<file path="src/rtl/prog_loader.sv">
// Program loader: assembles a byte stream into machine-code words, writes them
// into instruction memory, then releases the core and tracks its done flag.
module prog_loader #(
    parameter int D = 12,
    parameter int W = 9
) (
    input  logic         clk,
    input  logic         reset,
    input  logic         start,
    input  logic [D-1:0] len,
    input  logic         in_valid,
    input  logic [7:0]   in_byte,
    output logic         in_ready,
    output logic         imem_we,
    output logic [D-1:0] imem_addr,
    output logic [W-1:0] imem_data,
    input  logic         core_done,
    output logic         core_reset,
    output logic         busy,
    output logic         halted
);

    typedef enum logic [2:0] {
        IDLE,
        LOAD_LO,
        LOAD_HI,
        FLUSH,
        RUN,
        HALT
    } state_t;

    state_t       state, next_state;
    logic [D-1:0] count, next_count;
    logic [D-1:0] len_q, next_len;
    logic [7:0]   low_q, next_low;
    logic [D-1:0] count_inc;
    logic [8:0]   raw_word;
    logic         take;
    logic         wr;
    logic         accept;

    assign take      = in_valid && in_ready;
    assign count_inc = count + D'(1);
    assign raw_word  = {in_byte[0], low_q};

    always_comb begin
        next_state = state;
        next_count = count;
        next_len   = len_q;
        next_low   = low_q;
        wr         = 1'b0;
        accept     = 1'b0;
        case (state)
            IDLE, HALT: begin
                if (start) begin
                    accept     = 1'b1;
                    next_len   = len;
                    next_count = '0;
                    next_state = (len == '0) ? FLUSH : LOAD_LO;
                end
            end
            LOAD_LO: begin
                if (take) begin
                    next_low   = in_byte;
                    next_state = LOAD_HI;
                end
            end
            LOAD_HI: begin
                if (take) begin
                    wr         = 1'b1;
                    next_count = count_inc;
                    next_state = (count_inc == len_q) ? FLUSH : LOAD_LO;
                end
            end
            FLUSH:   next_state = RUN;
            RUN: begin
                if (core_done) begin
                    next_state = HALT;
                end
            end
            default: next_state = IDLE;
        endcase
    end

    // Outputs are decoded from the next state so every one of them is a flop
    // that lines up exactly with the state it describes.
    always_ff @(posedge clk or negedge reset) begin
        if (!reset) begin
            state      <= IDLE;
            count      <= '0;
            len_q      <= '0;
            low_q      <= '0;
            in_ready   <= 1'b0;
            imem_we    <= 1'b0;
            imem_addr  <= '0;
            imem_data  <= '0;
            core_reset <= 1'b1;
            busy       <= 1'b0;
            halted     <= 1'b0;
        end else begin
            state      <= next_state;
            count      <= next_count;
            len_q      <= next_len;
            low_q      <= next_low;
            imem_we    <= wr;
            if (wr) begin
                imem_addr <= count;
                imem_data <= W'(raw_word);
            end else if (accept) begin
                imem_addr <= '0;
            end
            in_ready   <= (next_state == LOAD_LO) || (next_state == LOAD_HI);
            busy       <= (next_state == LOAD_LO) || (next_state == LOAD_HI) ||
                          (next_state == FLUSH);
            halted     <= (next_state == HALT);
            core_reset <= (next_state != RUN);
        end
    end

endmodule

</file>
<file path="config.mk">
export PLATFORM = ihp-sg13g2
export DESIGN_NAME = prog_loader
export DESIGN_NICKNAME = d
export VERILOG_FILES = /design/src/rtl/prog_loader.sv
export SDC_FILE = /design/constraint.sdc
export NUM_CORES = 1
export LEC_CHECK = 0
export ABC_AREA = 1
export BUFFER_PORTS_ARGS = -buffer_cell sg13g2_buf_2
export CORE_UTILIZATION = 35
export DETAILED_ROUTE_END_ITERATION = 8
export GPL_TIMING_DRIVEN = 0
export PLACE_DENSITY_LB_ADDON = 0.3
export RECOVER_POWER = 100
export SYNTH_ARGS = -nofsm -noshare
export SYNTH_HDL_FRONTEND = slang
export SYNTH_SLANG_ARGS = --single-unit
export TNS_END_PERCENT = 10
</file>
<file path="constraint.sdc">
create_clock -name clk -period 1.7 [get_ports clk]
set_clock_uncertainty 0.2 [all_clocks]
set_input_delay 0.085 -clock clk [delete_from_list [all_inputs] [get_ports clk]]
set_output_delay 0.085 -clock clk [all_outputs]
set_load 0.01 [all_outputs]
</file>
# Word level (Yosys, flattened, before mapping)

Cells that the tools add are included.

Add/subtract/negate cells: 1
Equal/unequal tests: 13
Multiplexer cells: 16
Reductions and logical operators: 11

Operators with widths:

| operator                                                               | count |
|---|---|
| 12-bit 2-to-1 mux                                                      | 4 |
| 12-bit case mux with 2 select lines                                    | 1 |
| 3-bit case mux with 5 select lines                                     | 1 |
| 12-bit by 1-bit adder with 12-bit output (second input constant)       | 1 |
| 12-bit equality test                                                   | 1 |
| 3-bit by 2-bit equality test with 1-bit output (second input constant) | 4 |
| 12-bit logical NOT                                                     | 1 |
| 3-bit 2-to-1 mux                                                       | 4 |
| 3-bit equality test (second input constant)                            | 3 |
| 3-bit by 1-bit equality test with 1-bit output (second input constant) | 2 |
| 1-bit 2-to-1 mux                                                       | 4 |
| 2-bit 2-to-1 mux                                                       | 2 |
| 2-bit != test (second input constant)                                  | 2 |
| 2-bit AND reduction                                                    | 2 |
| 2-bit nonzero test                                                     | 2 |
| 3-bit logical NOT                                                      | 1 |
| 3-bit != test (second input constant)                                  | 1 |
| 3-bit AND reduction                                                    | 1 |
| 1-bit logical OR                                                       | 2 |
| 2-bit OR reduction                                                     | 1 |
| 1-bit logical AND                                                      | 1 |

Bits in registers: 61
Word-level logic and storage cells: 52

# Longest topological paths before layout

Gate-level depths: netlist of the first run.

Depth after elaboration: 8
Mapped depth: 19
Gate-level depth less buffers: 18

# Worst setup path after synthesis of the first run

OpenSTA, ideal clock, no wires.

Kind: register to register
Start point: register count[0]
End point: register busy
Setup time: 119 ps
Arrival time: 1287 ps
Setup slack: 94 ps
Stages on the path, launching flop included: 16
Path buffers: 1
Cells stage by stage: dfrbpq_1 buf_8 nand2_2 nor3_2 nand4_1 nor3_2 nand3_1 nand2_1 nand2_2 nand2_2 nand2_1 nand3_1 nand2_1 nand2_2 nand2_2 or2_1

Cells in the longest elaborated chain, start to end: 8
Elaborated cells between the ends (all ways): 10

RTL lines:

| item                                                                                                             | line | RTL |
|---|---|---|
| start, declared                                                                                                  | 33   | `logic [D-1:0] count, next_count;` |
| start signal, assigned                                                                                           | 102  | `count <= next_count;` |
| 12-bit by 1-bit adder with 12-bit output *                                                                       | 43   | `assign count_inc = count + D'(1);` |
| 12-bit equality test *                                                                                           | 72   | `next_state = (count_inc == len_q) ? FLUSH : LOAD_LO;` |
| 2-bit 2-to-1 mux *                                                                                               | 72   |  |
| 3-bit 2-to-1 mux *                                                                                               | 69   | `if (take) begin` |
| 3-bit case mux with 5 select lines *                                                                             | 53   | `case (state)` |
| named net next_state[1]                                                                                          | 32   | `state_t state, next_state;` |
| 3-bit by 1-bit equality test with 1-bit output or 3-bit by 2-bit equality test with 1-bit output (tied branches) | 113  | `busy <= (next_state == LOAD_LO) \|\| (next_state == LOAD_HI) \|\|` |
| 1-bit logical OR                                                                                                 | 113  |  |
| 1-bit logical OR *                                                                                               | 113  |  |
| end signal, assigned                                                                                             | 113  |  |
| end, declared                                                                                                    | 19   | `output logic busy,` |

Mark *: on every way through the listed nets, which the timed path passes. The rest lies on a longest branch.
A chain may end at the register's enable or synchronous reset.

# Worst setup path after layout of the first run

Ends and elaborated chain as after synthesis.

==> results of run 1 <==
-- worst max-delay path, delay by kind of cell, from the launching register on --
| kind | cells | cell delay, ns |
|---|---|---|
| DFF | 1 | 0.21 |
| and+or+nand+nor | 15 | 1.17 |
| buffers and inverters | 1 | 0.11 |
-- per-layer routing --
layer	vias up	GRT usage (%)	routed length, um
Metal5	-	0	0
Metal4	0	0	223
Metal1	1338	-	-
Metal2	1104	14.9	5430
Metal3	39	8.90	4170
-- worst paths after layout --
kind / from / slack (ns) / endpoint / depth (start not counted)
max: count[0] / -0.13 / busy / 16
min: imem_addr[1] / 0.09 / imem_addr[1] / 2
max reg2reg: count[0] / -0.13 / busy / 16
min reg2reg: imem_addr[1] / 0.09 / imem_addr[1] / 2
max in group asynchronous: reset / 0.65 / imem_data[6] / 4
min in group asynchronous: reset / 0.35 / imem_data[8] / 3
-- logic make-up after synthesis --
logic type	after synthesis	synth area share, %
buffers and inverters	49	5.90
XOR/XNOR	5	1.42
AO/OA/AOI/OAI	49	8.75
flip-flops	61	58.6
multiplexers	6	2.13
AND/OR/NAND/NOR	146	23.2
-- through the flow --
step                total power (W)  util (%)
floorplan                   0.00311         -
global placement            0.00338      39.5
detailed placement          0.00343      40.5
CTS                         0.00464      47.4
global route                0.00482      47.5
finish                      0.00457      47.5
-- cell type report --
cell class	count	area (sq um)	area share [%]
sequential	61	3000	44.8
timing repair buffer	118	1150	17.2
clock buffer	17	392	5.86
clock inverter	3	16.3	0.244
inverter	39	216	3.23
buffer	9	65.3	0.977
multi-input combinational	206	1850	27.6
-- power groups by stage --
stage	logic, W	clock network (W)	registers [W]
after CTS	0.000911	0.00113	0.00260
after detailed placement	0.000817	0	0.00262
final	0.000863	0.00111	0.00260
after global routing	0.000979	0.00120	0.00263
after floorplan	0.000499	0	0.00261
after global placement	0.000768	0	0.00261
-- timing repair --
action,in CTS,in global routing
endpoints found under the hold margin,34,0
resized for setup,7,12
hold buffers,27,0
setup endpoints to repair,5,21
setup buffers,15,8
pin swaps,6,11
-- registers in the layout (all words and copies together) (netlist names) --
| register | cells |
|---|---|
| len_q | 12 |
| imem_we | 1 |
| halted | 1 |
| low_q | 8 |
| count | 12 |
| state | 3 |
| in_ready | 1 |
| imem_data | 9 |
| core_reset | 1 |
| imem_addr | 12 |
| busy | 1 |
-- cells in the final DEF, fill, tap and decap left out, types with 2 or more instances in the layout --
| cell type | Yosys | routed |
|---|---|---|
| buf_1 | 9 | 75 |
| nand2_1 | 81 | 73 |
| dfrbpq_1 | 61 | 57 |
| inv_1 | 39 | 40 |
| o21ai_1 | 37 | 37 |
| dlygate4sd3_1 | 0 | 27 |
| buf_2 | 0 | 24 |
| nor2_1 | 21 | 21 |
| nand3_1 | 16 | 16 |
| buf_8 | 1 | 16 |
| nand2_2 | 7 | 15 |
| a21oi_1 | 11 | 11 |
| mux2_1 | 6 | 6 |
| nor3_1 | 5 | 5 |
| nand4_1 | 5 | 5 |
| dfrbpq_2 | 0 | 4 |
| xor2_1 | 3 | 3 |
| inv_2 | 0 | 2 |
| nor3_2 | 2 | 2 |
| xnor2_1 | 2 | 2 |
| nand2b_1 | 2 | 2 |
| nor4_1 | 2 | 2 |
| buf_4 | 0 | 2 |
==> impl_metrics.json, run 1 <==
{
  "clk_latency_ns": 0.33,
  "rsz0062_at_grt": "yes",
  "p_int_w": 0.00359,
  "synthTopCellsByArea": "dfrbpq_1 (59%), nand2_1 (12%), o21ai_1 (6.6%), inv_1 (4.2%), nor2_1 (3.0%)",
  "hold_class": "reg2reg",
  "maxCapViolations": 0,
  "path_cells": "nand2_2 -> nor3_2 -> nand3_1 -> nor2_2 -> nand3_1 -> buf_1 -> nand2_2 -> nand2_2 -> nand2b_1 -> nand2_1 -> nor2b_2 -> nand3_1 -> nand2_1 -> nand2_2 -> nand2_2 -> or2_1",
  "peakVddDrop_uv": 11100,
  "yosys_most_used_dff": "dfrbpq_1",
  "synth_cell_types": 23,
  "seqPwrFrac_pct": 56.8,
  "critPathRequiredTime_ns": 1.71,
  "crit_path_frequent_cell": "nand2_2",
  "setup_violations": 4,
  "io_pins": 51,
  "cts_buffers": 17,
  "stdcell_count": 453,
  "drc": 0,
  "slowest_delay_ns": 0.21,
  "status": "complete, but fails checks",
  "power_frac_comb_pct": 18.9,
  "clk_path_buf_depth": 2,
  "die_x_um": 156,
  "fin_area_sq_mm": 0.00668,
  "leakagePower_nw": 496,
  "yosys.area.top_type": "dfrbpq_1",
  "synthesis.area_sq_mm": 0.00510,
  "vias": 2481,
  "syn_inst": 316,
  "htree_levels": 4,
  "wire_per_inst_um": 21.7,
  "maxSlewHeadroom_pct": 90.5,
  "cts.sinks": 61,
  "initial_core_util_pct": 36.3,
  "synth_top_area_share_pct": 58.6,
  "p_sw_share_pct": 21.5,
  "setup.worst_path.start_class": "register",
  "ys_ff_latch": 61,
  "place_area_sq_mm": 0.00570,
  "end_kind": "register",
  "grt_max_degree": 17,
  "pre_cts_ws_ns": -0.362,
  "std_cell_rows": 31,
  "tightest_slew_ns": 0.237,
  "coreArea_sq_mm": 0.0141,
  "synth_nets": 341,
  "clock_power_share_pct": 24.3,
  "syn_to_final_growth_pct": 31.0,
  "drt_iter0_markers": 108,
  "final_nets": 477,
  "taps": 0,
  "pwr_density_cell_mw_per_mm2": 684,
  "drive_above_1_share_pct": 14.8,
  "max_freq_mhz": 547,
  "die_h_um": 156,
  "synth_area_per_cell_sq_um": 16.1,
  "antenna_found_initial": 0,
  "worstPathArrival_ns": 1.84,
  "routed_wl_um": 9820,
  "yosysMostFrequentCell": "nand2_1",
  "drtAntennaViolNets": 0,
  "crit_slowest_cell": "dfrbpq_2",
  "slew_viol_final": 0,
  "cts_tree": "done",
  "grt_pass1_vias": 2558,
  "firstDrtPassIters": 4,
  "ys_top_cells_by_count": "nand2_1 (81), dfrbpq_1 (61), inv_1 (39)",
  "crit_path_max_fanout": 4,
  "grt_usage_pct": 5.78,
  "clk_pin_slew_ns": 0.03,
  "fin_crit_sh_pct": 108,
  "finalHoldViolCount": 0,
  "drv_fanout": 1,
  "timing.final.ws_setup_ns": -0.129,
  "grt_pass1_wl_um": 15600,
  "hpwl_um": 7400,
  "io_buffers": 50,
  "overflow": 0,
  "root_buffer": "buf_4",
  "failed_checks": "fanout limit, setup timing",
  "fillers": 868,
  "dp.cells": 386,
  "antennaDiodeCount": 0,
  "finalSetupTns_ns": -0.379,
  "crit_type": "reg2reg",
  "yosysWarningCount": 1,
  "place_congestion": 0.472,
  "power.switching_w": 0.000984,
  "viasPerCell": 5.48,
  "synth.yosys.seq_area_share_pct": 58.6,
  "hold-worst-slack_ns": 0.0862,
  "dieArea_sq_mm": 0.0243,
  "final.min_clock_period_ns": 1.83
}
(Power assumes the default switching activity.)
==> inputs of run 2 (changes only) <==
--- a/config.mk
+++ b/config.mk
@@ -7,6 +7,7 @@
 export LEC_CHECK = 0
 export ABC_AREA = 1
 export BUFFER_PORTS_ARGS = -buffer_cell sg13g2_buf_2
+export CORE_MARGIN = 24
 export CORE_UTILIZATION = 35
 export DETAILED_ROUTE_END_ITERATION = 8
 export GPL_TIMING_DRIVEN = 0
@@ -15,4 +16,4 @@
 export SYNTH_ARGS = -nofsm -noshare
 export SYNTH_HDL_FRONTEND = slang
 export SYNTH_SLANG_ARGS = --single-unit
-export TNS_END_PERCENT = 10
+export TNS_END_PERCENT = 1
==> impl_metrics.json, run 2 (same netlist as run 1, synthesis figures left out) <==
{
  "status": "complete, but fails checks",
  "failed_checks": "fanout limit, setup timing",
  "io_pins": 51,
  "hold_class": "reg2reg",
  "power.total_w": 0.00460,
  "overflow": 0,
  "setup.worst_path.start_class": "register",
  "end_kind": "register",
  "clk_path_buf_depth": 2,
  "leakagePower_nw": 502,
  "final_nets": 473,
  "timing.final.ws_setup_ns": -0.0852,
  "setup_violations": 4,
  "slew_viol_final": 0,
  "slowest_delay_ns": 0.21,
  "drtAntennaViolNets": 0,
  "worstPathArrival_ns": 1.80,
  "htree_levels": 4,
  "firstDrtPassIters": 4,
  "dieArea_sq_mm": 0.0285,
  "rsz0062_at_grt": "yes",
  "path_buf_inv": 1,
  "clk_latency_ns": 0.34,
  "routed_wl_um": 10400,
  "crit_path_max_fanout": 3,
  "hold-worst-slack_ns": 0.0848,
  "final_cell_mix": "nand2_1 (73), buf_1 (72), dfrbpq_1 (57)",
  "antenna_found_initial": 0,
  "coreArea_sq_mm": 0.0141,
  "reg.largest.list": "count x12, imem_addr x12, len_q x12",
  "root_buffer": "buf_4",
  "finalSetupTns_ns": -0.195,
  "fin_area_sq_mm": 0.00665,
  "grt_pass1_wl_um": 16200,
  "final.min_clock_period_ns": 1.79,
  "syn_to_final_growth_pct": 30.4,
  "cts_buffers": 17,
  "place_congestion": 0.480,
  "cp_top_family": "simple AND/OR/NAND/NOR gates",
  "max_freq_mhz": 560,
  "path_cells": "nand2_2 -> nor3_2 -> nand4_1 -> nor3_2 -> buf_1 -> nand4_1 -> nand2_2 -> nand2_2 -> nand2_2 -> nand3_1 -> nand2_1 -> nand2_2 -> nand2_2 -> nand2_1 -> nand2_1",
  "pre_cts_ws_ns": -0.358,
  "drt_iter0_markers": 124,
  "drc": 0,
  "die_h_um": 169,
  "drv_fanout": 1,
  "peakVddDrop_uv": 12600,
  "clk_pin_slew_ns": 0.03,
  "place_area_sq_mm": 0.00570,
  "maxCapViolations": 0,
  "die_x_um": 169,
  "antennaDiodeCount": 0,
  "grt_usage_pct": 5.10,
  "fin_crit_sh_pct": 105,
  "critPathRequiredTime_ns": 1.72,
  "wire_per_inst_um": 23.1,
  "cts_tree": "done",
  "taps": 0,
  "hpwl_um": 7630,
  "finalHoldViolCount": 0,
  "initial_core_util_pct": 36.1,
  "crit_type": "reg2reg",
  "tightest_slew_ns": 0.241,
  "maxSlewHeadroom_pct": 90.4,
  "viasPerCell": 5.48,
  "crit_path_frequent_cell": "nand2_2",
  "pwr_density_cell_mw_per_mm2": 691,
  "grt_pass1_vias": 2606,
  "final_common_cell": "nand2_1",
  "vias": 2459,
  "crit_slowest_cell": "dfrbpq_2",
  "grt_max_degree": 17,
  "io_buffers": 50,
  "std_cell_rows": 31,
  "cts.sinks": 61,
  "drive_above_1_share_pct": 16.0
}
==> run 2: report_power, final <==
group / switching (W) / internal, W
clock network: 0.000411 / 0.000713
logic: 0.000485 / 0.000385
registers: 0.000125 / 0.00248
==> run 2: metrics by stage <==
| step | utilization (%) | cells |
|---|---|---|
| floorplan | - | 316 |
| global placement | 39.4 | 366 |
| detailed placement | 40.4 | 386 |
| CTS | 46.9 | 442 |
| global route | 47.1 | 449 |
| finish | 47.1 | 449 |
==> run 2: routing by layer <==
metal / share of wire, % / up-vias / routed length [um] / GRT usage (%)
Metal2: 53 / 1086 / 5530 / 12.4
Metal3: 44 / 40 / 4540 / 8.14
Metal1: - / 1333 / - / -
Metal5: 0 / - / 0 / 0
Metal4: 3.0 / 0 / 313 / 0.315
==> run 2: worst reg2reg max path, stage delays in order, from the launching register on <==
cell and delay, ns:
dfrbpq_2 0.21, nand2_2 0.07, nor3_2 0.11, nand4_1 0.17, nor3_2 0.15, buf_1 0.11, nand4_1 0.16, nand2_2 0.08
nand2_2 0.05, nand2_2 0.04, nand3_1 0.08, nand2_1 0.06, nand2_2 0.06, nand2_2 0.05, nand2_1 0.05, nand2_1 0.03
==> run 2: area by class of cell <==
type / instances / area (sq um)
plain buffers: 9 / 65.3
clock buffers: 17 / 392
flip-flops and latches: 61 / 3000
fillers: 864 / 7470
inverters: 39 / 216
clock inverters: 3 / 16.3
repair buffers: 114 / 1110
multi-input cells: 206 / 1860
==> run 2: path summary, 6_finish.rpt <==
check | from | to | slack, ns | cells past startpoint
max reg2reg | count[0] | in_ready | -0.09 | 15
max in group asynchronous | reset | imem_data[1] | 0.61 | 4
min | imem_addr[7] | imem_addr[7] | 0.08 | 2
min reg2reg | imem_addr[7] | imem_addr[7] | 0.08 | 2
max | count[0] | in_ready | -0.09 | 15
min in group asynchronous | reset | low_q[6] | 0.31 | 3
==> run 2: repair_timing <==
item                                   4_1_cts  5_1_grt
setup buffers                               12        9
endpoints found under the hold margin       33        0
hold buffers                                25        0
resized for setup                            7       17
setup endpoints to repair                    5       20
pin swaps                                    9       20
==> inputs of run 3 (changes only) <==
--- a/config.mk
+++ b/config.mk
@@ -12,7 +12,6 @@
 export DETAILED_ROUTE_END_ITERATION = 8
 export GPL_TIMING_DRIVEN = 0
 export PLACE_DENSITY_LB_ADDON = 0.3
-export RECOVER_POWER = 100
 export SYNTH_ARGS = -nofsm -noshare
 export SYNTH_HDL_FRONTEND = slang
 export SYNTH_SLANG_ARGS = --single-unit
==> impl_metrics.json, run 3 (same netlist as run 1, synthesis figures left out) <==
{
  "status": "complete, but fails checks",
  "failed_checks": "fanout limit, setup timing",
  "finalSetupTns_ns": -0.178,
  "hpwl_um": 7630,
  "clk_latency_ns": 0.34,
  "grt_pass1_vias": 2606,
  "dieArea_sq_mm": 0.0285,
  "io_pins": 51,
  "vias": 2450,
  "grt_usage_pct": 5.10,
  "clk_pin_slew_ns": 0.03,
  "reg.largest.list": "count x12, imem_addr x12, len_q x12",
  "antenna_found_initial": 0,
  "cts_tree": "done",
  "final_cell_mix": "nand2_1 (72), dfrbpq_1 (57), buf_2 (51)",
  "stdcell_count": 449,
  "io_buffers": 50,
  "grt_max_degree": 17,
  "routed_wl_um": 10400,
  "tightest_slew_ns": 0.243,
  "crit_type": "reg2reg",
  "pre_cts_ws_ns": -0.358,
  "antennaDiodeCount": 0,
  "htree_levels": 4,
  "worstPathArrival_ns": 1.80,
  "slew_viol_final": 0,
  "cts_buffers": 17,
  "overflow": 0,
  "setup_violations": 4,
  "timing.final.ws_setup_ns": -0.0808,
  "grt_pass1_wl_um": 16200,
  "maxSlewHeadroom_pct": 90.3,
  "drive_above_1_share_pct": 22.0,
  "critPathRequiredTime_ns": 1.72,
  "leakagePower_nw": 503,
  "drv_fanout": 1,
  "taps": 0,
  "pwr_density_cell_mw_per_mm2": 690,
  "final_common_cell": "nand2_1",
  "place_congestion": 0.480,
  "end_kind": "register",
  "max_freq_mhz": 562,
  "power_frac_comb_pct": 19.4,
  "root_buffer": "buf_4",
  "crit_path_max_fanout": 3,
  "cts.sinks": 61,
  "hold_class": "reg2reg",
  "wire_per_inst_um": 23.2,
  "viasPerCell": 5.46,
  "die_h_um": 169,
  "firstDrtPassIters": 4,
  "std_cell_rows": 31,
  "fin_crit_sh_pct": 105,
  "dp.cells": 386,
  "setup.worst_path.start_class": "register",
  "maxCapViolations": 0,
  "p_int_w": 0.00360,
  "drt_iter0_markers": 133,
  "p_sw_share_pct": 22.2,
  "initial_core_util_pct": 36.1,
  "peakVddDrop_uv": 12600,
  "finalHoldViolCount": 0,
  "r2r_cells": 15,
  "drc": 0,
  "rsz0062_at_grt": "yes",
  "final_nets": 473,
  "die_x_um": 169,
  "drtAntennaViolNets": 0,
  "power.switching_w": 0.00103,
  "coreArea_sq_mm": 0.0141,
  "clock_power_share_pct": 24.3,
  "min_path_cells": 2,
  "clk_path_buf_depth": 2,
  "syn_to_final_growth_pct": 31.4,
  "final.min_clock_period_ns": 1.78,
  "seqPwrFrac_pct": 56.3
}
-- run 3: cell count changes in the layout (fill, tap and decap cells not counted) --
cell,delta
nand2_2,+1
buf_1,-26
nand2_1,-1
buf_2,+26
-- run 3: cell type report --
class	instances	area, sq um
inverters	39	216
clock inverters	3	16.3
fillers	852	7420
plain buffers	9	65.3
flip-flops and latches	61	3000
clock buffers	17	392
repair buffers	114	1150
multi-input cells	206	1860
-- run 3: critical path, cell delays in order (launching register included) --
cell      delay, ns
dfrbpq_2       0.21
nand2_2        0.07
nor3_2         0.11
nand4_1        0.17
nor3_2         0.15
buf_1          0.11
nand4_1        0.16
nand2_2        0.08
nand2_2        0.05
nand2_2        0.04
nand3_1        0.08
nand2_1        0.05
nand2_2        0.06
nand2_2        0.05
nand2_1        0.05
nand2_1        0.03
-- run 3: path summary, 6_finish.rpt --
path	slack (ns)	start	end
max in group asynchronous	0.65	reset	imem_data[1]
hold reg to reg	0.09	imem_addr[7]	imem_addr[7]
setup / recovery	-0.08	count[0]	in_ready
min in group asynchronous	0.27	reset	low_q[6]
hold / removal	0.09	imem_addr[7]	imem_addr[7]
setup reg to reg	-0.08	count[0]	in_ready
-- run 3: metrics by stage --
stage	hold WS [ns]	instance area [sq um]	power (W)	util, %
after CTS	0.0857	6620	0.00464	46.9
after detailed placement	0.0666	5700	0.00344	40.4
final	0.0860	6700	0.00463	47.5
after global routing	0.0856	6700	0.00486	47.5
after global placement	0.0627	5560	0.00338	39.4
after floorplan	-0.0180	5100	0.00311	-
-- run 3: power by group through the flow --
| stage | combinational, W | sequential, W | clock (W) |
|---|---|---|---|
| after floorplan | 0.000499 | 0.00261 | 0 |
| after global placement | 0.000773 | 0.00261 | 0 |
| after detailed placement | 0.000822 | 0.00262 | 0 |
| after CTS | 0.000895 | 0.00260 | 0.00114 |
| after global routing | 0.00101 | 0.00264 | 0.00121 |
| final | 0.000896 | 0.00260 | 0.00113 |
-- run 3: routing by layer --
layer   share of wire [%]  routed length (um)  GRT usage (%)
Metal2                 54                5580           12.4
Metal5                  0                   0              0
Metal4                2.6                 276          0.315
Metal3                 44                4560           8.14
-- run 3: what timing repair did --
action	4_1_cts	5_1_grt
pin swaps	9	20
setup buffers	12	9
setup endpoints to repair	5	20
resized for setup	7	17
hold endpoints to repair	33	0
hold buffers	25	0
